===== src/rtl/axi_arb_2to1_if.sv =====
// AXI4 port bundle (AR/R/AW/W/B) shared by both arbiter masters and the slave.
interface axi_arb_2to1_if #(
    parameter int ADDR_W = 32,
    parameter int DATA_W = 32
);
    logic [ADDR_W-1:0] araddr;
    logic [7:0]        arlen;
    logic [2:0]        arsize;
    logic [1:0]        arburst;
    logic              arvalid;
    logic              arready;
    logic [DATA_W-1:0] rdata;
    logic [1:0]        rresp;
    logic              rlast;
    logic              rvalid;
    logic              rready;
    logic [ADDR_W-1:0] awaddr;
    logic [7:0]        awlen;
    logic [2:0]        awsize;
    logic [1:0]        awburst;
    logic              awvalid;
    logic              awready;
    logic [DATA_W-1:0] wdata;
    logic              wlast;
    logic              wvalid;
    logic              wready;
    logic [1:0]        bresp;
    logic              bvalid;
    logic              bready;

    // Side that issues transactions.
    modport master (
        output araddr, arlen, arsize, arburst, arvalid, input arready,
        input rdata, rresp, rlast, rvalid, output rready,
        output awaddr, awlen, awsize, awburst, awvalid, input awready,
        output wdata, wlast, wvalid, input wready,
        input bresp, bvalid, output bready
    );

    // Side that serves transactions.
    modport slave (
        input araddr, arlen, arsize, arburst, arvalid, output arready,
        output rdata, rresp, rlast, rvalid, input rready,
        input awaddr, awlen, awsize, awburst, awvalid, output awready,
        input wdata, wlast, wvalid, output wready,
        output bresp, bvalid, input bready
    );
endinterface


===== src/rtl/axi_arb_2to1.sv =====
// Two-master to one-slave AXI arbiter, one transaction in flight, round-robin
// between masters, read-before-write within the granted master.
module axi_arb_2to1 #(
    parameter int ADDR_W = 32,
    parameter int DATA_W = 32
) (
    input  logic             aclk,
    input  logic             areset_n,
    axi_arb_2to1_if.slave    m0,
    axi_arb_2to1_if.slave    m1,
    axi_arb_2to1_if.master   s,
    output logic             busy,
    output logic             owner
);
    typedef enum logic [2:0] {IDLE, RD_ADDR, RD_DATA, WR_ADDR, WR_DATA, WR_RESP} state_t;

    state_t state;
    logic   last_owner;

    logic req0, req1, gnt, gnt_rd;
    assign req0   = m0.arvalid | m0.awvalid;
    assign req1   = m1.arvalid | m1.awvalid;
    // Tie goes to whoever did not finish last; otherwise the lone requester.
    assign gnt    = (req0 & req1) ? ~last_owner : req1;
    assign gnt_rd = gnt ? m1.arvalid : m0.arvalid;

    // Owner-selected address/data fields, sized by the arbiter parameters.
    logic [ADDR_W-1:0] o_araddr, o_awaddr;
    logic [DATA_W-1:0] o_wdata;
    assign o_araddr = owner ? m1.araddr : m0.araddr;
    assign o_awaddr = owner ? m1.awaddr : m0.awaddr;
    assign o_wdata  = owner ? m1.wdata  : m0.wdata;

    // Arbitration FSM; grant, owner and busy are all registered.
    always_ff @(posedge aclk or negedge areset_n) begin
        if (!areset_n) begin
            state      <= IDLE;
            owner      <= 1'b0;
            last_owner <= 1'b1;
            busy       <= 1'b0;
        end else begin
            case (state)
                IDLE: if (req0 | req1) begin
                    owner <= gnt;
                    busy  <= 1'b1;
                    state <= gnt_rd ? RD_ADDR : WR_ADDR;
                end
                RD_ADDR: if (s.arvalid & s.arready) state <= RD_DATA;
                RD_DATA: if (s.rvalid & s.rready & s.rlast) begin
                    state      <= IDLE;
                    busy       <= 1'b0;
                    last_owner <= owner;
                end
                WR_ADDR: if (s.awvalid & s.awready) state <= WR_DATA;
                WR_DATA: if (s.wvalid & s.wready & s.wlast) state <= WR_RESP;
                WR_RESP: if (s.bvalid & s.bready) begin
                    state      <= IDLE;
                    busy       <= 1'b0;
                    last_owner <= owner;
                end
                default: state <= IDLE;
            endcase
        end
    end

    // Channel routing: only the channel of the current state is connected,
    // and only to the owner; everything else is held at zero.
    always_comb begin
        s.araddr  = '0; s.arlen  = '0; s.arsize = '0; s.arburst = '0; s.arvalid = 1'b0;
        s.rready  = 1'b0;
        s.awaddr  = '0; s.awlen  = '0; s.awsize = '0; s.awburst = '0; s.awvalid = 1'b0;
        s.wdata   = '0; s.wlast  = 1'b0; s.wvalid = 1'b0;
        s.bready  = 1'b0;
        m0.arready = 1'b0; m0.awready = 1'b0; m0.wready = 1'b0;
        m0.rdata   = '0; m0.rresp = '0; m0.rlast = 1'b0; m0.rvalid = 1'b0;
        m0.bresp   = '0; m0.bvalid = 1'b0;
        m1.arready = 1'b0; m1.awready = 1'b0; m1.wready = 1'b0;
        m1.rdata   = '0; m1.rresp = '0; m1.rlast = 1'b0; m1.rvalid = 1'b0;
        m1.bresp   = '0; m1.bvalid = 1'b0;
        case (state)
            RD_ADDR: begin
                s.araddr  = o_araddr;
                s.arlen   = owner ? m1.arlen   : m0.arlen;
                s.arsize  = owner ? m1.arsize  : m0.arsize;
                s.arburst = owner ? m1.arburst : m0.arburst;
                s.arvalid = owner ? m1.arvalid : m0.arvalid;
                if (owner) m1.arready = s.arready;
                else       m0.arready = s.arready;
            end
            RD_DATA: begin
                s.rready = owner ? m1.rready : m0.rready;
                if (owner) begin
                    m1.rdata = s.rdata; m1.rresp = s.rresp; m1.rlast = s.rlast; m1.rvalid = s.rvalid;
                end else begin
                    m0.rdata = s.rdata; m0.rresp = s.rresp; m0.rlast = s.rlast; m0.rvalid = s.rvalid;
                end
            end
            WR_ADDR: begin
                s.awaddr  = o_awaddr;
                s.awlen   = owner ? m1.awlen   : m0.awlen;
                s.awsize  = owner ? m1.awsize  : m0.awsize;
                s.awburst = owner ? m1.awburst : m0.awburst;
                s.awvalid = owner ? m1.awvalid : m0.awvalid;
                if (owner) m1.awready = s.awready;
                else       m0.awready = s.awready;
            end
            WR_DATA: begin
                s.wdata  = o_wdata;
                s.wlast  = owner ? m1.wlast  : m0.wlast;
                s.wvalid = owner ? m1.wvalid : m0.wvalid;
                if (owner) m1.wready = s.wready;
                else       m0.wready = s.wready;
            end
            WR_RESP: begin
                s.bready = owner ? m1.bready : m0.bready;
                if (owner) begin
                    m1.bresp = s.bresp; m1.bvalid = s.bvalid;
                end else begin
                    m0.bresp = s.bresp; m0.bvalid = s.bvalid;
                end
            end
            default: ;
        endcase
    end
endmodule


===== src/flat_wrapper.sv =====
// flat-port wrapper written by rule: the top's interface ports become plain ports
module axi_arb_2to1_flat 
#(
    parameter int ADDR_W = 32,
    parameter int DATA_W = 32
)
  (aclk, areset_n, busy, owner, m0_araddr, m0_arlen, m0_arsize, m0_arburst, m0_arvalid, m0_arready, m0_rdata, m0_rresp, m0_rlast, m0_rvalid, m0_rready, m0_awaddr, m0_awlen, m0_awsize, m0_awburst, m0_awvalid, m0_awready, m0_wdata, m0_wlast, m0_wvalid, m0_wready, m0_bresp, m0_bvalid, m0_bready, m1_araddr, m1_arlen, m1_arsize, m1_arburst, m1_arvalid, m1_arready, m1_rdata, m1_rresp, m1_rlast, m1_rvalid, m1_rready, m1_awaddr, m1_awlen, m1_awsize, m1_awburst, m1_awvalid, m1_awready, m1_wdata, m1_wlast, m1_wvalid, m1_wready, m1_bresp, m1_bvalid, m1_bready, s_araddr, s_arlen, s_arsize, s_arburst, s_arvalid, s_arready, s_rdata, s_rresp, s_rlast, s_rvalid, s_rready, s_awaddr, s_awlen, s_awsize, s_awburst, s_awvalid, s_awready, s_wdata, s_wlast, s_wvalid, s_wready, s_bresp, s_bvalid, s_bready);
  axi_arb_2to1_if #(.ADDR_W(ADDR_W), .DATA_W(DATA_W)) m0_i ();
  axi_arb_2to1_if #(.ADDR_W(ADDR_W), .DATA_W(DATA_W)) m1_i ();
  axi_arb_2to1_if #(.ADDR_W(ADDR_W), .DATA_W(DATA_W)) s_i ();
  input  logic aclk;
  input  logic areset_n;
  output logic busy;
  output logic owner;
  input wire logic [$bits(m0_i.araddr)-1:0] m0_araddr;
  input wire logic [$bits(m0_i.arlen)-1:0] m0_arlen;
  input wire logic [$bits(m0_i.arsize)-1:0] m0_arsize;
  input wire logic [$bits(m0_i.arburst)-1:0] m0_arburst;
  input wire logic [$bits(m0_i.arvalid)-1:0] m0_arvalid;
  output wire logic [$bits(m0_i.arready)-1:0] m0_arready;
  output wire logic [$bits(m0_i.rdata)-1:0] m0_rdata;
  output wire logic [$bits(m0_i.rresp)-1:0] m0_rresp;
  output wire logic [$bits(m0_i.rlast)-1:0] m0_rlast;
  output wire logic [$bits(m0_i.rvalid)-1:0] m0_rvalid;
  input wire logic [$bits(m0_i.rready)-1:0] m0_rready;
  input wire logic [$bits(m0_i.awaddr)-1:0] m0_awaddr;
  input wire logic [$bits(m0_i.awlen)-1:0] m0_awlen;
  input wire logic [$bits(m0_i.awsize)-1:0] m0_awsize;
  input wire logic [$bits(m0_i.awburst)-1:0] m0_awburst;
  input wire logic [$bits(m0_i.awvalid)-1:0] m0_awvalid;
  output wire logic [$bits(m0_i.awready)-1:0] m0_awready;
  input wire logic [$bits(m0_i.wdata)-1:0] m0_wdata;
  input wire logic [$bits(m0_i.wlast)-1:0] m0_wlast;
  input wire logic [$bits(m0_i.wvalid)-1:0] m0_wvalid;
  output wire logic [$bits(m0_i.wready)-1:0] m0_wready;
  output wire logic [$bits(m0_i.bresp)-1:0] m0_bresp;
  output wire logic [$bits(m0_i.bvalid)-1:0] m0_bvalid;
  input wire logic [$bits(m0_i.bready)-1:0] m0_bready;
  input wire logic [$bits(m1_i.araddr)-1:0] m1_araddr;
  input wire logic [$bits(m1_i.arlen)-1:0] m1_arlen;
  input wire logic [$bits(m1_i.arsize)-1:0] m1_arsize;
  input wire logic [$bits(m1_i.arburst)-1:0] m1_arburst;
  input wire logic [$bits(m1_i.arvalid)-1:0] m1_arvalid;
  output wire logic [$bits(m1_i.arready)-1:0] m1_arready;
  output wire logic [$bits(m1_i.rdata)-1:0] m1_rdata;
  output wire logic [$bits(m1_i.rresp)-1:0] m1_rresp;
  output wire logic [$bits(m1_i.rlast)-1:0] m1_rlast;
  output wire logic [$bits(m1_i.rvalid)-1:0] m1_rvalid;
  input wire logic [$bits(m1_i.rready)-1:0] m1_rready;
  input wire logic [$bits(m1_i.awaddr)-1:0] m1_awaddr;
  input wire logic [$bits(m1_i.awlen)-1:0] m1_awlen;
  input wire logic [$bits(m1_i.awsize)-1:0] m1_awsize;
  input wire logic [$bits(m1_i.awburst)-1:0] m1_awburst;
  input wire logic [$bits(m1_i.awvalid)-1:0] m1_awvalid;
  output wire logic [$bits(m1_i.awready)-1:0] m1_awready;
  input wire logic [$bits(m1_i.wdata)-1:0] m1_wdata;
  input wire logic [$bits(m1_i.wlast)-1:0] m1_wlast;
  input wire logic [$bits(m1_i.wvalid)-1:0] m1_wvalid;
  output wire logic [$bits(m1_i.wready)-1:0] m1_wready;
  output wire logic [$bits(m1_i.bresp)-1:0] m1_bresp;
  output wire logic [$bits(m1_i.bvalid)-1:0] m1_bvalid;
  input wire logic [$bits(m1_i.bready)-1:0] m1_bready;
  output wire logic [$bits(s_i.araddr)-1:0] s_araddr;
  output wire logic [$bits(s_i.arlen)-1:0] s_arlen;
  output wire logic [$bits(s_i.arsize)-1:0] s_arsize;
  output wire logic [$bits(s_i.arburst)-1:0] s_arburst;
  output wire logic [$bits(s_i.arvalid)-1:0] s_arvalid;
  input wire logic [$bits(s_i.arready)-1:0] s_arready;
  input wire logic [$bits(s_i.rdata)-1:0] s_rdata;
  input wire logic [$bits(s_i.rresp)-1:0] s_rresp;
  input wire logic [$bits(s_i.rlast)-1:0] s_rlast;
  input wire logic [$bits(s_i.rvalid)-1:0] s_rvalid;
  output wire logic [$bits(s_i.rready)-1:0] s_rready;
  output wire logic [$bits(s_i.awaddr)-1:0] s_awaddr;
  output wire logic [$bits(s_i.awlen)-1:0] s_awlen;
  output wire logic [$bits(s_i.awsize)-1:0] s_awsize;
  output wire logic [$bits(s_i.awburst)-1:0] s_awburst;
  output wire logic [$bits(s_i.awvalid)-1:0] s_awvalid;
  input wire logic [$bits(s_i.awready)-1:0] s_awready;
  output wire logic [$bits(s_i.wdata)-1:0] s_wdata;
  output wire logic [$bits(s_i.wlast)-1:0] s_wlast;
  output wire logic [$bits(s_i.wvalid)-1:0] s_wvalid;
  input wire logic [$bits(s_i.wready)-1:0] s_wready;
  input wire logic [$bits(s_i.bresp)-1:0] s_bresp;
  input wire logic [$bits(s_i.bvalid)-1:0] s_bvalid;
  output wire logic [$bits(s_i.bready)-1:0] s_bready;
  assign m0_i.araddr = m0_araddr;
  assign m0_i.arlen = m0_arlen;
  assign m0_i.arsize = m0_arsize;
  assign m0_i.arburst = m0_arburst;
  assign m0_i.arvalid = m0_arvalid;
  assign m0_arready = m0_i.arready;
  assign m0_rdata = m0_i.rdata;
  assign m0_rresp = m0_i.rresp;
  assign m0_rlast = m0_i.rlast;
  assign m0_rvalid = m0_i.rvalid;
  assign m0_i.rready = m0_rready;
  assign m0_i.awaddr = m0_awaddr;
  assign m0_i.awlen = m0_awlen;
  assign m0_i.awsize = m0_awsize;
  assign m0_i.awburst = m0_awburst;
  assign m0_i.awvalid = m0_awvalid;
  assign m0_awready = m0_i.awready;
  assign m0_i.wdata = m0_wdata;
  assign m0_i.wlast = m0_wlast;
  assign m0_i.wvalid = m0_wvalid;
  assign m0_wready = m0_i.wready;
  assign m0_bresp = m0_i.bresp;
  assign m0_bvalid = m0_i.bvalid;
  assign m0_i.bready = m0_bready;
  assign m1_i.araddr = m1_araddr;
  assign m1_i.arlen = m1_arlen;
  assign m1_i.arsize = m1_arsize;
  assign m1_i.arburst = m1_arburst;
  assign m1_i.arvalid = m1_arvalid;
  assign m1_arready = m1_i.arready;
  assign m1_rdata = m1_i.rdata;
  assign m1_rresp = m1_i.rresp;
  assign m1_rlast = m1_i.rlast;
  assign m1_rvalid = m1_i.rvalid;
  assign m1_i.rready = m1_rready;
  assign m1_i.awaddr = m1_awaddr;
  assign m1_i.awlen = m1_awlen;
  assign m1_i.awsize = m1_awsize;
  assign m1_i.awburst = m1_awburst;
  assign m1_i.awvalid = m1_awvalid;
  assign m1_awready = m1_i.awready;
  assign m1_i.wdata = m1_wdata;
  assign m1_i.wlast = m1_wlast;
  assign m1_i.wvalid = m1_wvalid;
  assign m1_wready = m1_i.wready;
  assign m1_bresp = m1_i.bresp;
  assign m1_bvalid = m1_i.bvalid;
  assign m1_i.bready = m1_bready;
  assign s_araddr = s_i.araddr;
  assign s_arlen = s_i.arlen;
  assign s_arsize = s_i.arsize;
  assign s_arburst = s_i.arburst;
  assign s_arvalid = s_i.arvalid;
  assign s_i.arready = s_arready;
  assign s_i.rdata = s_rdata;
  assign s_i.rresp = s_rresp;
  assign s_i.rlast = s_rlast;
  assign s_i.rvalid = s_rvalid;
  assign s_rready = s_i.rready;
  assign s_awaddr = s_i.awaddr;
  assign s_awlen = s_i.awlen;
  assign s_awsize = s_i.awsize;
  assign s_awburst = s_i.awburst;
  assign s_awvalid = s_i.awvalid;
  assign s_i.awready = s_awready;
  assign s_wdata = s_i.wdata;
  assign s_wlast = s_i.wlast;
  assign s_wvalid = s_i.wvalid;
  assign s_i.wready = s_wready;
  assign s_i.bresp = s_bresp;
  assign s_i.bvalid = s_bvalid;
  assign s_bready = s_i.bready;
  axi_arb_2to1 #(.ADDR_W(ADDR_W), .DATA_W(DATA_W)) u_core (.aclk(aclk), .areset_n(areset_n), .m0(m0_i), .m1(m1_i), .s(s_i), .busy(busy), .owner(owner));
endmodule

===== config.mk =====
export PLATFORM = ihp-sg13g2
export DESIGN_NAME = axi_arb_2to1_flat
export DESIGN_NICKNAME = d
export VERILOG_FILES = /design/src/rtl/axi_arb_2to1_if.sv /design/src/rtl/axi_arb_2to1.sv /design/src/flat_wrapper.sv
export SDC_FILE = /design/constraint.sdc
export NUM_CORES = 1
export LEC_CHECK = 0
export BUFFER_PORTS_ARGS = -buffer_cell sg13g2_buf_2
export CORE_MARGIN = 24
export CORE_UTILIZATION = 34
export DETAILED_ROUTE_END_ITERATION = 10
export PLACE_DENSITY_LB_ADDON = 0.12
export SLEW_MARGIN = 15
export SYNTH_ARGS = -nofsm -noshare
export SYNTH_HDL_FRONTEND = slang
export SYNTH_SLANG_ARGS = --single-unit

===== constraint.sdc =====
create_clock -name aclk -period 1.6 [get_ports aclk]
set_clock_uncertainty 0.15 [all_clocks]
set_input_delay 0.24 -clock aclk [delete_from_list [all_inputs] [get_ports aclk]]
set_output_delay 0.24 -clock aclk [all_outputs]
set_load 0.05 [all_outputs]

==> run summary, run 1 <==
worst reg-to-reg path cell count: 7
power density over the cells: 615 nW/um^2
CP endpoint: m1_rvalid
Worst VDD drop: 0.0128 V
core box area: 15300 um^2
io pins: 514
Synth area leaders: and2_1 34%, a21oi_1 21%, nor2_1 17%
CTS Buffer Depth: 2
Post-Syn Instances: 588
Well Taps: 0
crit path cell chain: nand2b_2 -> nor2_2 -> inv_2 -> nor2_2 -> buf_8 -> buf_1 -> and2_1 -> buf_8
initial antenna violation count: 0
Max H-tree Level: 1
max-cap violations: 0
die area: 30600 um^2
Post-DP Area: 10800 um^2
Worst Setup SP: u_core.state[2]$_DFFE_PN0P_
chip height: 175 um
FF-to-FF setup slack: 0.21 ns
routed vias/inst: 5.35
setup_tns: -0.120 ns
first-pass GRT wire length: 49800 um
top_reg_cell synth: dfrbpq_1
number of global-route vias before repair: 5892
clock-pin transition on the worst setup and hold timing paths: 0.03 ns
gr usage total: 15.1%
Multi-input gate area: 5020 um^2
hold buffers post-CTS: 0
synthesized area: 5490 um^2
Max-slew headroom: 90.0%
clock root buffer: buf_4
Fillers: 831
post-synth top area share: 34.2%
Antenna diodes: 0
Synthesized Nets: 888
period utilisation layout: 102%
final hold slack: 0.145 ns
biggest area consumer among synthesized cells: and2_1
WL/cell: 34.2 um
CTS tree: built
Synth Warn #: 1
Syn Area/Cell: 9.33 um^2
Register Area: 298 um^2
largest net degree at the start of global routing: 9
Via Count: 6155
CP Capture Type: output port
Num CTS Buffers: 3
Die W: 175 um
Hold/Removal Path Class: reg -> reg
sequential share of the synthesized area: 5.36%
failing checks: negative setup slack
Antenna Nets Post-Route: 0
Crit path largest cell delay: 0.20 ns
most frequent cells after synthesis: 207 x and2_1, 131 x nor2_1, 129 x a21oi_1, 29 x buf_1, 15 x buf_2
Leak: 337 nW
hpwl dp: 33400 um
WS Path Type: reg -> out
Yosys cell types: 29
endpoints failing hold: 0
outcome: complete, but fails checks
DP Worst Slack: 0.0861 ns
fmax: 613 MHz
worst-margin pin slew: 0.250 ns
GP Congestion: 0.690
first drt pass iteration count: 5
DR iter-0 viols: 347
clock latency at the later pin of the worst-skew pair: 0.16 ns
max-fanout violation count: 0
Synth-to-Final Area Change: 110%
synthesis-stage register bit count: 6
Worst EP arrival: 1.24 ns
pins over their slew limit: 0
final-report setup violation count: 8
clk sinks: 6
DR DRC count: 0
Worst setup SP type: flop
grt ovf: 0
Worst R2R Start: u_core.owner$_DFFE_PN0P_
PnR worst setup slack: -0.0323 ns
PortBufs: 513
Finished Cell Area: 11500 um^2
Site Rows: 32
slowest stage cell, crit path: dfrbpq_2
CP required: 1.21 ns
CP Max Fanout: 7
Post-Route WL: 39300 um
RSZ-0062 raised after global routing: true
share of layout cells above drive strength 1: 61.5%
FF-to-FF End: u_core.state[0]$_DFFE_PN0P_
dominant cell by count in the synthesized netlist: and2_1
Initial Util: 35.8%
Layout Nets: 1452
Tmin final: 1.63 ns
[worst max-delay path, delay by kind of cell (launching register included)]
family        cells  cell delay, ns
flops             1            0.20
simple gates      4            0.49
buf+inv           4            0.39
[state kept, by name, indices dropped and copies added (netlist names)]
signal and count:
u_core.busy 1, u_core.state 3, u_core.last_owner 1, u_core.owner 1
[placed cells by master (no fill, tap or decap), types with 5 or more instances in the layout]
master	instances
buf_2	500
and2_1	202
a21oi_1	129
nor2_2	119
buf_4	45
buf_1	42
buf_8	29
nor2_1	14
nand2_1	9
inv_1	6
and2_2	5
and3_1	5
a22oi_1	5
[kinds of logic (layout without fill, tap and decap cells)]
family,count (synthesis),in the layout,share of synthesized area [%]
AO/OA/AOI/OAI,140,140,23.5
buffers and inverters,62,624,11.3
AND/OR/NAND/NOR,375,375,58.1
multiplexers,5,5,1.69
flip-flops,6,6,5.36
[through the flow]
step,power (mW),instances,util [%]
after global placement,6.36,1141,70.3
after CTS,6.59,1145,71.5
after detailed placement,6.39,1141,70.3
final,7.10,1150,75.3
after global routing,7.50,1150,75.3
after floorplan,4.65,588,-
[how the worst min path moves through the flow]
stage / from / to / slack (ns) / depth (start not counted)
finish: u_core.busy$_DFFE_PN0P_ / u_core.busy$_DFFE_PN0P_ / 0.14 / 2
global route: areset_n / u_core.last_owner$_DFFE_PN1P_ / 0.17 / 1
CTS: u_core.busy$_DFFE_PN0P_ / u_core.busy$_DFFE_PN0P_ / 0.14 / 2
detailed placement: u_core.busy$_DFFE_PN0P_ / u_core.busy$_DFFE_PN0P_ / 0.13 / 2
global placement: u_core.busy$_DFFE_PN0P_ / u_core.busy$_DFFE_PN0P_ / 0.13 / 2
floorplan: u_core.last_owner$_DFFE_PN1P_ / u_core.last_owner$_DFFE_PN1P_ / 0.17 / 1
[final cells by class]
cell class / count / share of cell area, %
multi-input cells: 520 / 43.5
inverters: 8 / 0.409
clock buffers: 3 / 0.377
flip-flops and latches: 6 / 2.58
repair buffers: 613 / 53.1
[power by group]
part / internal [mW] / switching [mW]
Combinational: 2.41 / 4.22
Sequential: 0.306 / 0.0526
Clock: 0.0683 / 0.0374
[layer usage]
metal | global-route usage, % | wire, um | part of all wire [%]
Metal2 | 36.9 | 20600 | 52
Metal3 | 24.7 | 16900 | 43
Metal4 | 0.101 | 1730 | 4.4
Metal5 | 0.0799 | 56 | 0.14
[repair_timing]
action / in CTS / in global routing
pin swaps: 1 / 8
setup endpoints to repair: 95 / 173
gates resized for setup: 31 / 101
hold endpoints to repair: 0 / 0
setup buffers: 1 / 5
Power figures use the tool's default switching activity.
==> run 2, diff against run 1 <==
--- a/config.mk
+++ b/config.mk
@@ -10,6 +10,7 @@
 export CORE_UTILIZATION = 34
 export DETAILED_ROUTE_END_ITERATION = 10
 export PLACE_DENSITY_LB_ADDON = 0.12
+export RECOVER_POWER = 25
 export SLEW_MARGIN = 15
 export SYNTH_ARGS = -nofsm -noshare
 export SYNTH_HDL_FRONTEND = slang
==> run 2 against run 1 <==
Effect of this change: routed wire length is essentially flat; sequential power is essentially flat; critical endpoint is now m1_rlast; setup slack lost 0.0076 ns; via count shrank 0.54%; sequential share of layout area is essentially flat; the run still ends with negative setup slack unresolved.
==> run summary, run 2 (synthesis gave the netlist of run 1 again) <==
outcome: complete, but fails checks
failing checks: negative setup slack
gr usage total: 15.1%
Well Taps: 0
number of global-route vias before repair: 5892
share of layout cells above drive strength 1: 60.3%
clock latency at the later pin of the worst-skew pair: 0.16 ns
grt ovf: 0
CP Max Fanout: 7
DP Worst Slack: 0.0861 ns
Worst setup SP type: flop
period utilisation layout: 102%
Antenna Nets Post-Route: 0
DR iter-0 viols: 378
die area: 30600 um^2
Synth-to-Final Area Change: 110%
Largest Register: u_core.state
power density over the cells: 614 nW/um^2
max-cap violations: 0
Hold/Removal Path Class: reg -> reg
setup_tns: -0.185 ns
Fillers: 840
RSZ-0062 raised after global routing: true
io pins: 514
pins over their slew limit: 0
DR DRC count: 0
Max H-tree Level: 1
initial antenna violation count: 0
WL/cell: 34.2 um
worst-margin pin slew: 0.284 ns
Multi-input gate area: 5020 um^2
Tmin final: 1.64 ns
delay-heaviest family, CP: simple AND/OR/NAND/NOR gates
max FFs per register: 3
Register Area: 298 um^2
Max-slew headroom: 88.7%
clk sinks: 6
CP Capture Type: output port
first drt pass iteration count: 5
final-report setup violation count: 10
Layout Nets: 1452
commonest non-fill, non-tap cell in the layout: buf_2
GP Congestion: 0.690
Worst VDD drop: 0.0129 V
Antenna diodes: 0
Crit path buffers/inverters: 4
crit path cell chain: nand2b_2 -> nor2_2 -> inv_2 -> nor2_2 -> buf_8 -> buf_1 -> and2_1 -> buf_8
slowest stage cell, crit path: dfrbpq_2
clock root buffer: buf_4
endpoints failing hold: 0
CTS tree: built
hpwl dp: 33400 um
commonest cells after routing, fill and taps aside: 488 x buf_2, 202 x and2_1, 129 x a21oi_1
Site Rows: 32
CP required: 1.21 ns
CTS Buffer Depth: 2
chip height: 175 um
largest net degree at the start of global routing: 9
Initial Util: 35.8%
fmax: 610 MHz
Die W: 175 um
clock-pin transition on the worst setup and hold timing paths: 0.03 ns
routed vias/inst: 5.32
final hold slack: 0.148 ns
hold buffers post-CTS: 0
PortBufs: 513
core box area: 15300 um^2
Post-Route WL: 39300 um
PnR worst setup slack: -0.0399 ns
Leak: 336 nW
max-fanout violation count: 0
Num CTS Buffers: 3
Via Count: 6122
WS Path Type: reg -> out
Crit path largest cell delay: 0.20 ns
first-pass GRT wire length: 49800 um
Worst EP arrival: 1.25 ns
run 2: cell types whose count changed in the layout (fill, tap and decap cells not counted):
cell and change:
nor2b_2 -1, buf_2 -12, buf_1 +12, nor2b_1 +1
run 2: power breakdown:
part           internal (mW)  switching [mW]  total, mW
logic                   2.40            4.21       6.61
clock network         0.0683          0.0387      0.107
registers              0.306          0.0516      0.358
run 2: final timing paths:
kind,start,depth (start not counted),slack (ns),end
setup / recovery,u_core.state[2]$_DFFE_PN0P_,8,-0.04,m1_rlast
hold / removal,u_core.busy$_DFFE_PN0P_,2,0.15,u_core.busy$_DFFE_PN0P_
setup reg to reg,u_core.owner$_DFFE_PN0P_,7,0.21,u_core.state[0]$_DFFE_PN0P_
hold reg to reg,u_core.busy$_DFFE_PN0P_,2,0.15,u_core.busy$_DFFE_PN0P_
max in group asynchronous,areset_n,1,1.02,u_core.owner$_DFFE_PN0P_
min in group asynchronous,areset_n,1,0.26,u_core.state[2]$_DFFE_PN0P_
run 2: repair_timing:
action,in CTS,in global routing
gates resized for setup,31,101
setup endpoints to repair,95,173
setup buffers,1,5
pin swaps,1,8
run 2: worst min-delay path: stages (launching register included):
cell      delay, ns
dfrbpq_1       0.18
a21oi_1        0.05
nor2_1         0.03
run 2: area by class of cell:
class / count / share of cell area, %
Timing Repair Buffer: 613 / 53.1
Multi-Input combinational cell: 520 / 43.6
Sequential cell: 6 / 2.58
Inverter: 8 / 0.410
Clock buffer: 3 / 0.378
run 2: metrics by stage:
step	instance area [um^2]	total power [mW]	util, %	instances
floorplan	5920	4.65	-	588
global placement	10800	6.36	70.3	1141
detailed placement	10800	6.39	70.3	1141
CTS	11000	6.59	71.5	1145
global route	11500	7.48	75.2	1150
finish	11500	7.08	75.2	1150
run 2: layer usage:
layer / up-vias / track usage, % / routed length [um]
Metal5: - / 0.0799 / 65
Metal4: 6 / 0.101 / 1800
Metal2: 2858 / 36.9 / 20400
Metal1: 3013 / - / -
Metal3: 245 / 24.7 / 17000
==> run 3, diff against run 2 <==
--- a/config.mk
+++ b/config.mk
@@ -8,6 +8,7 @@
 export BUFFER_PORTS_ARGS = -buffer_cell sg13g2_buf_2
 export CORE_MARGIN = 24
 export CORE_UTILIZATION = 34
+export CTS_BUF_LIST = sg13g2_buf_2
 export DETAILED_ROUTE_END_ITERATION = 10
 export PLACE_DENSITY_LB_ADDON = 0.12
 export RECOVER_POWER = 25
==> run 3 against run 2 <==
Effect of this change: the flow now finishes without violations; non-clock buffer count rose by 2; sequential share of layout area rose by 0.057 points; via count decreased by 2.4%; hold slack got worse by 0.0036 ns.
==> run summary, run 3 (synthesis gave the netlist of run 1 again) <==
Worst Setup SP: u_core.state[2]$_DFFE_PN0P_
power density over the cells: 610 nW/um^2
first drt pass iteration count: 5
max FFs per register: 3
CTS Buffer Depth: 2
Worst EP arrival: 1.18 ns
period utilisation layout: 97.9%
CP Capture Type: output port
Tmin final: 1.57 ns
DP Worst Slack: 0.0861 ns
Worst VDD drop: 0.0160 V
DR DRC count: 0
fmax: 639 MHz
pins over their slew limit: 0
number of global-route vias before repair: 5888
Cells after DPL: 1141
Cell Count, Final, Fillers Out: 1152
outcome: finished clean
DR iter-0 viols: 308
GR Metal3 Demand/Resource: 24.6%
Num CTS Buffers: 3
Hold/Removal Path Class: reg -> reg
max-fanout violation count: 0
core box area: 15300 um^2
grt peak-use layer: Metal2
max-cap violations: 0
io pins: 514
Initial Util: 35.8%
gr usage total: 14.9%
endpoints failing hold: 0
CTS tree: built
clock latency at the later pin of the worst-skew pair: 0.15 ns
Max-slew headroom: 89.2%
initial antenna violation count: 0
CP Max Fanout: 8
Antenna Nets Post-Route: 0
clock root buffer: buf_2
Metal4 Track Usage GR: 0.101%
Finished Cell Area: 11300 um^2
Crit path largest cell delay: 0.20 ns
Post-Route WL: 37600 um
PortBufs: 513
GP Congestion: 0.690
setup_tns: 0 ns
Via Count: 5976
first-pass GRT wire length: 49300 um
WL/cell: 32.6 um
WS Path Type: reg -> out
grt ovf: 0
CP required: 1.21 ns
chip height: 175 um
Worst R2R Start: u_core.owner$_DFFE_PN0P_
clock-pin transition on the worst setup and hold timing paths: 0.04 ns
clk sinks: 6
commonest non-fill, non-tap cell in the layout: buf_2
Site Rows: 32
Layout Nets: 1454
hold buffers post-CTS: 0
commonest cells after routing, fill and taps aside: 497 x buf_2, 207 x and2_1, 129 x a21oi_1
PnR worst setup slack: 0.0339 ns
die area: 30600 um^2
hold path start: u_core.busy$_DFFE_PN0P_
Die W: 175 um
slowest stage cell, crit path: dfrbpq_2
crit path cell chain: nand2b_2 -> nor2_2 -> inv_2 -> nor2_2 -> buf_8 -> buf_4 -> and2_1 -> buf_2
most used cell, CP: nor2_2
final-report setup violation count: 0
post-layout util: 73.5%
RSZ-0062 raised after global routing: true
Max H-tree Level: 1
Largest Register: u_core.state
Metal2 usage: 36.1%
Leak: 335 nW
worst-margin pin slew: 0.270 ns
Post-DP Area: 10800 um^2
Antenna diodes: 0
hpwl dp: 33400 um
Synth-to-Final Area Change: 105%
largest net degree at the start of global routing: 9
routed vias/inst: 5.19
Well Taps: 0
Worst setup SP type: flop
share of layout cells above drive strength 1: 59.9%
## run 3: path summary, 6_finish.rpt
| kind | cells after the start | slack, ns | end |
|---|---|---|---|
| worst min-delay path | 2 | 0.14 | u_core.busy$_DFFE_PN0P_ |
| max in group asynchronous | 1 | 1.02 | u_core.state[0]$_DFFE_PN0P_ |
| worst max-delay path | 8 | 0.03 | m0_rdata[9] |
| worst max register to register | 7 | 0.22 | u_core.state[0]$_DFFE_PN0P_ |
| worst min register to register | 2 | 0.14 | u_core.busy$_DFFE_PN0P_ |
| min in group asynchronous | 1 | 0.26 | u_core.state[2]$_DFFE_PN0P_ |
## run 3: area by class of cell
| type | count | area [um^2] |
|---|---|---|
| flip-flops and latches | 6 | 298 |
| repair buffers | 615 | 5890 |
| inverters | 8 | 47.2 |
| multi-input cells | 520 | 5010 |
| fillers | 884 | 4060 |
| clock buffers | 3 | 27.2 |
## run 3: per-stage QoR
| stage | total power [mW] | hold WS, ns |
|---|---|---|
| finish | 6.87 | 0.145 |
| global route | 7.28 | 0.167 |
| floorplan | 4.65 | 0.170 |
| detailed placement | 6.39 | 0.131 |
| global placement | 6.36 | 0.129 |
| CTS | 6.52 | 0.142 |
## run 3: what timing repair did
action | in CTS | in global routing
setup buffers | 0 | 8
pin swaps | 0 | 2
endpoints found under the hold margin | 0 | 0
gates resized for setup | 20 | 80
endpoints found under the setup margin | 89 | 169
## run 3: power breakdown
part / internal (mW) / total (mW) / switching, mW
logic: 2.30 / 6.44 / 4.14
registers: 0.306 / 0.359 / 0.0530
clock network: 0.0368 / 0.0721 / 0.0352
## run 3: routing by layer
layer | routed length (um) | vias to the layer above
Metal1 | - | 3021
Metal3 | 16700 | 192
Metal2 | 19600 | 2757
Metal5 | 61 | -
Metal4 | 1260 | 6
## run 3: worst max-delay path: cells and delay by family (launching register included)
family / cells / cell delay, ns
DFF: 1 / 0.20
buffers and inverters: 4 / 0.41
and+or+nand+nor: 4 / 0.41
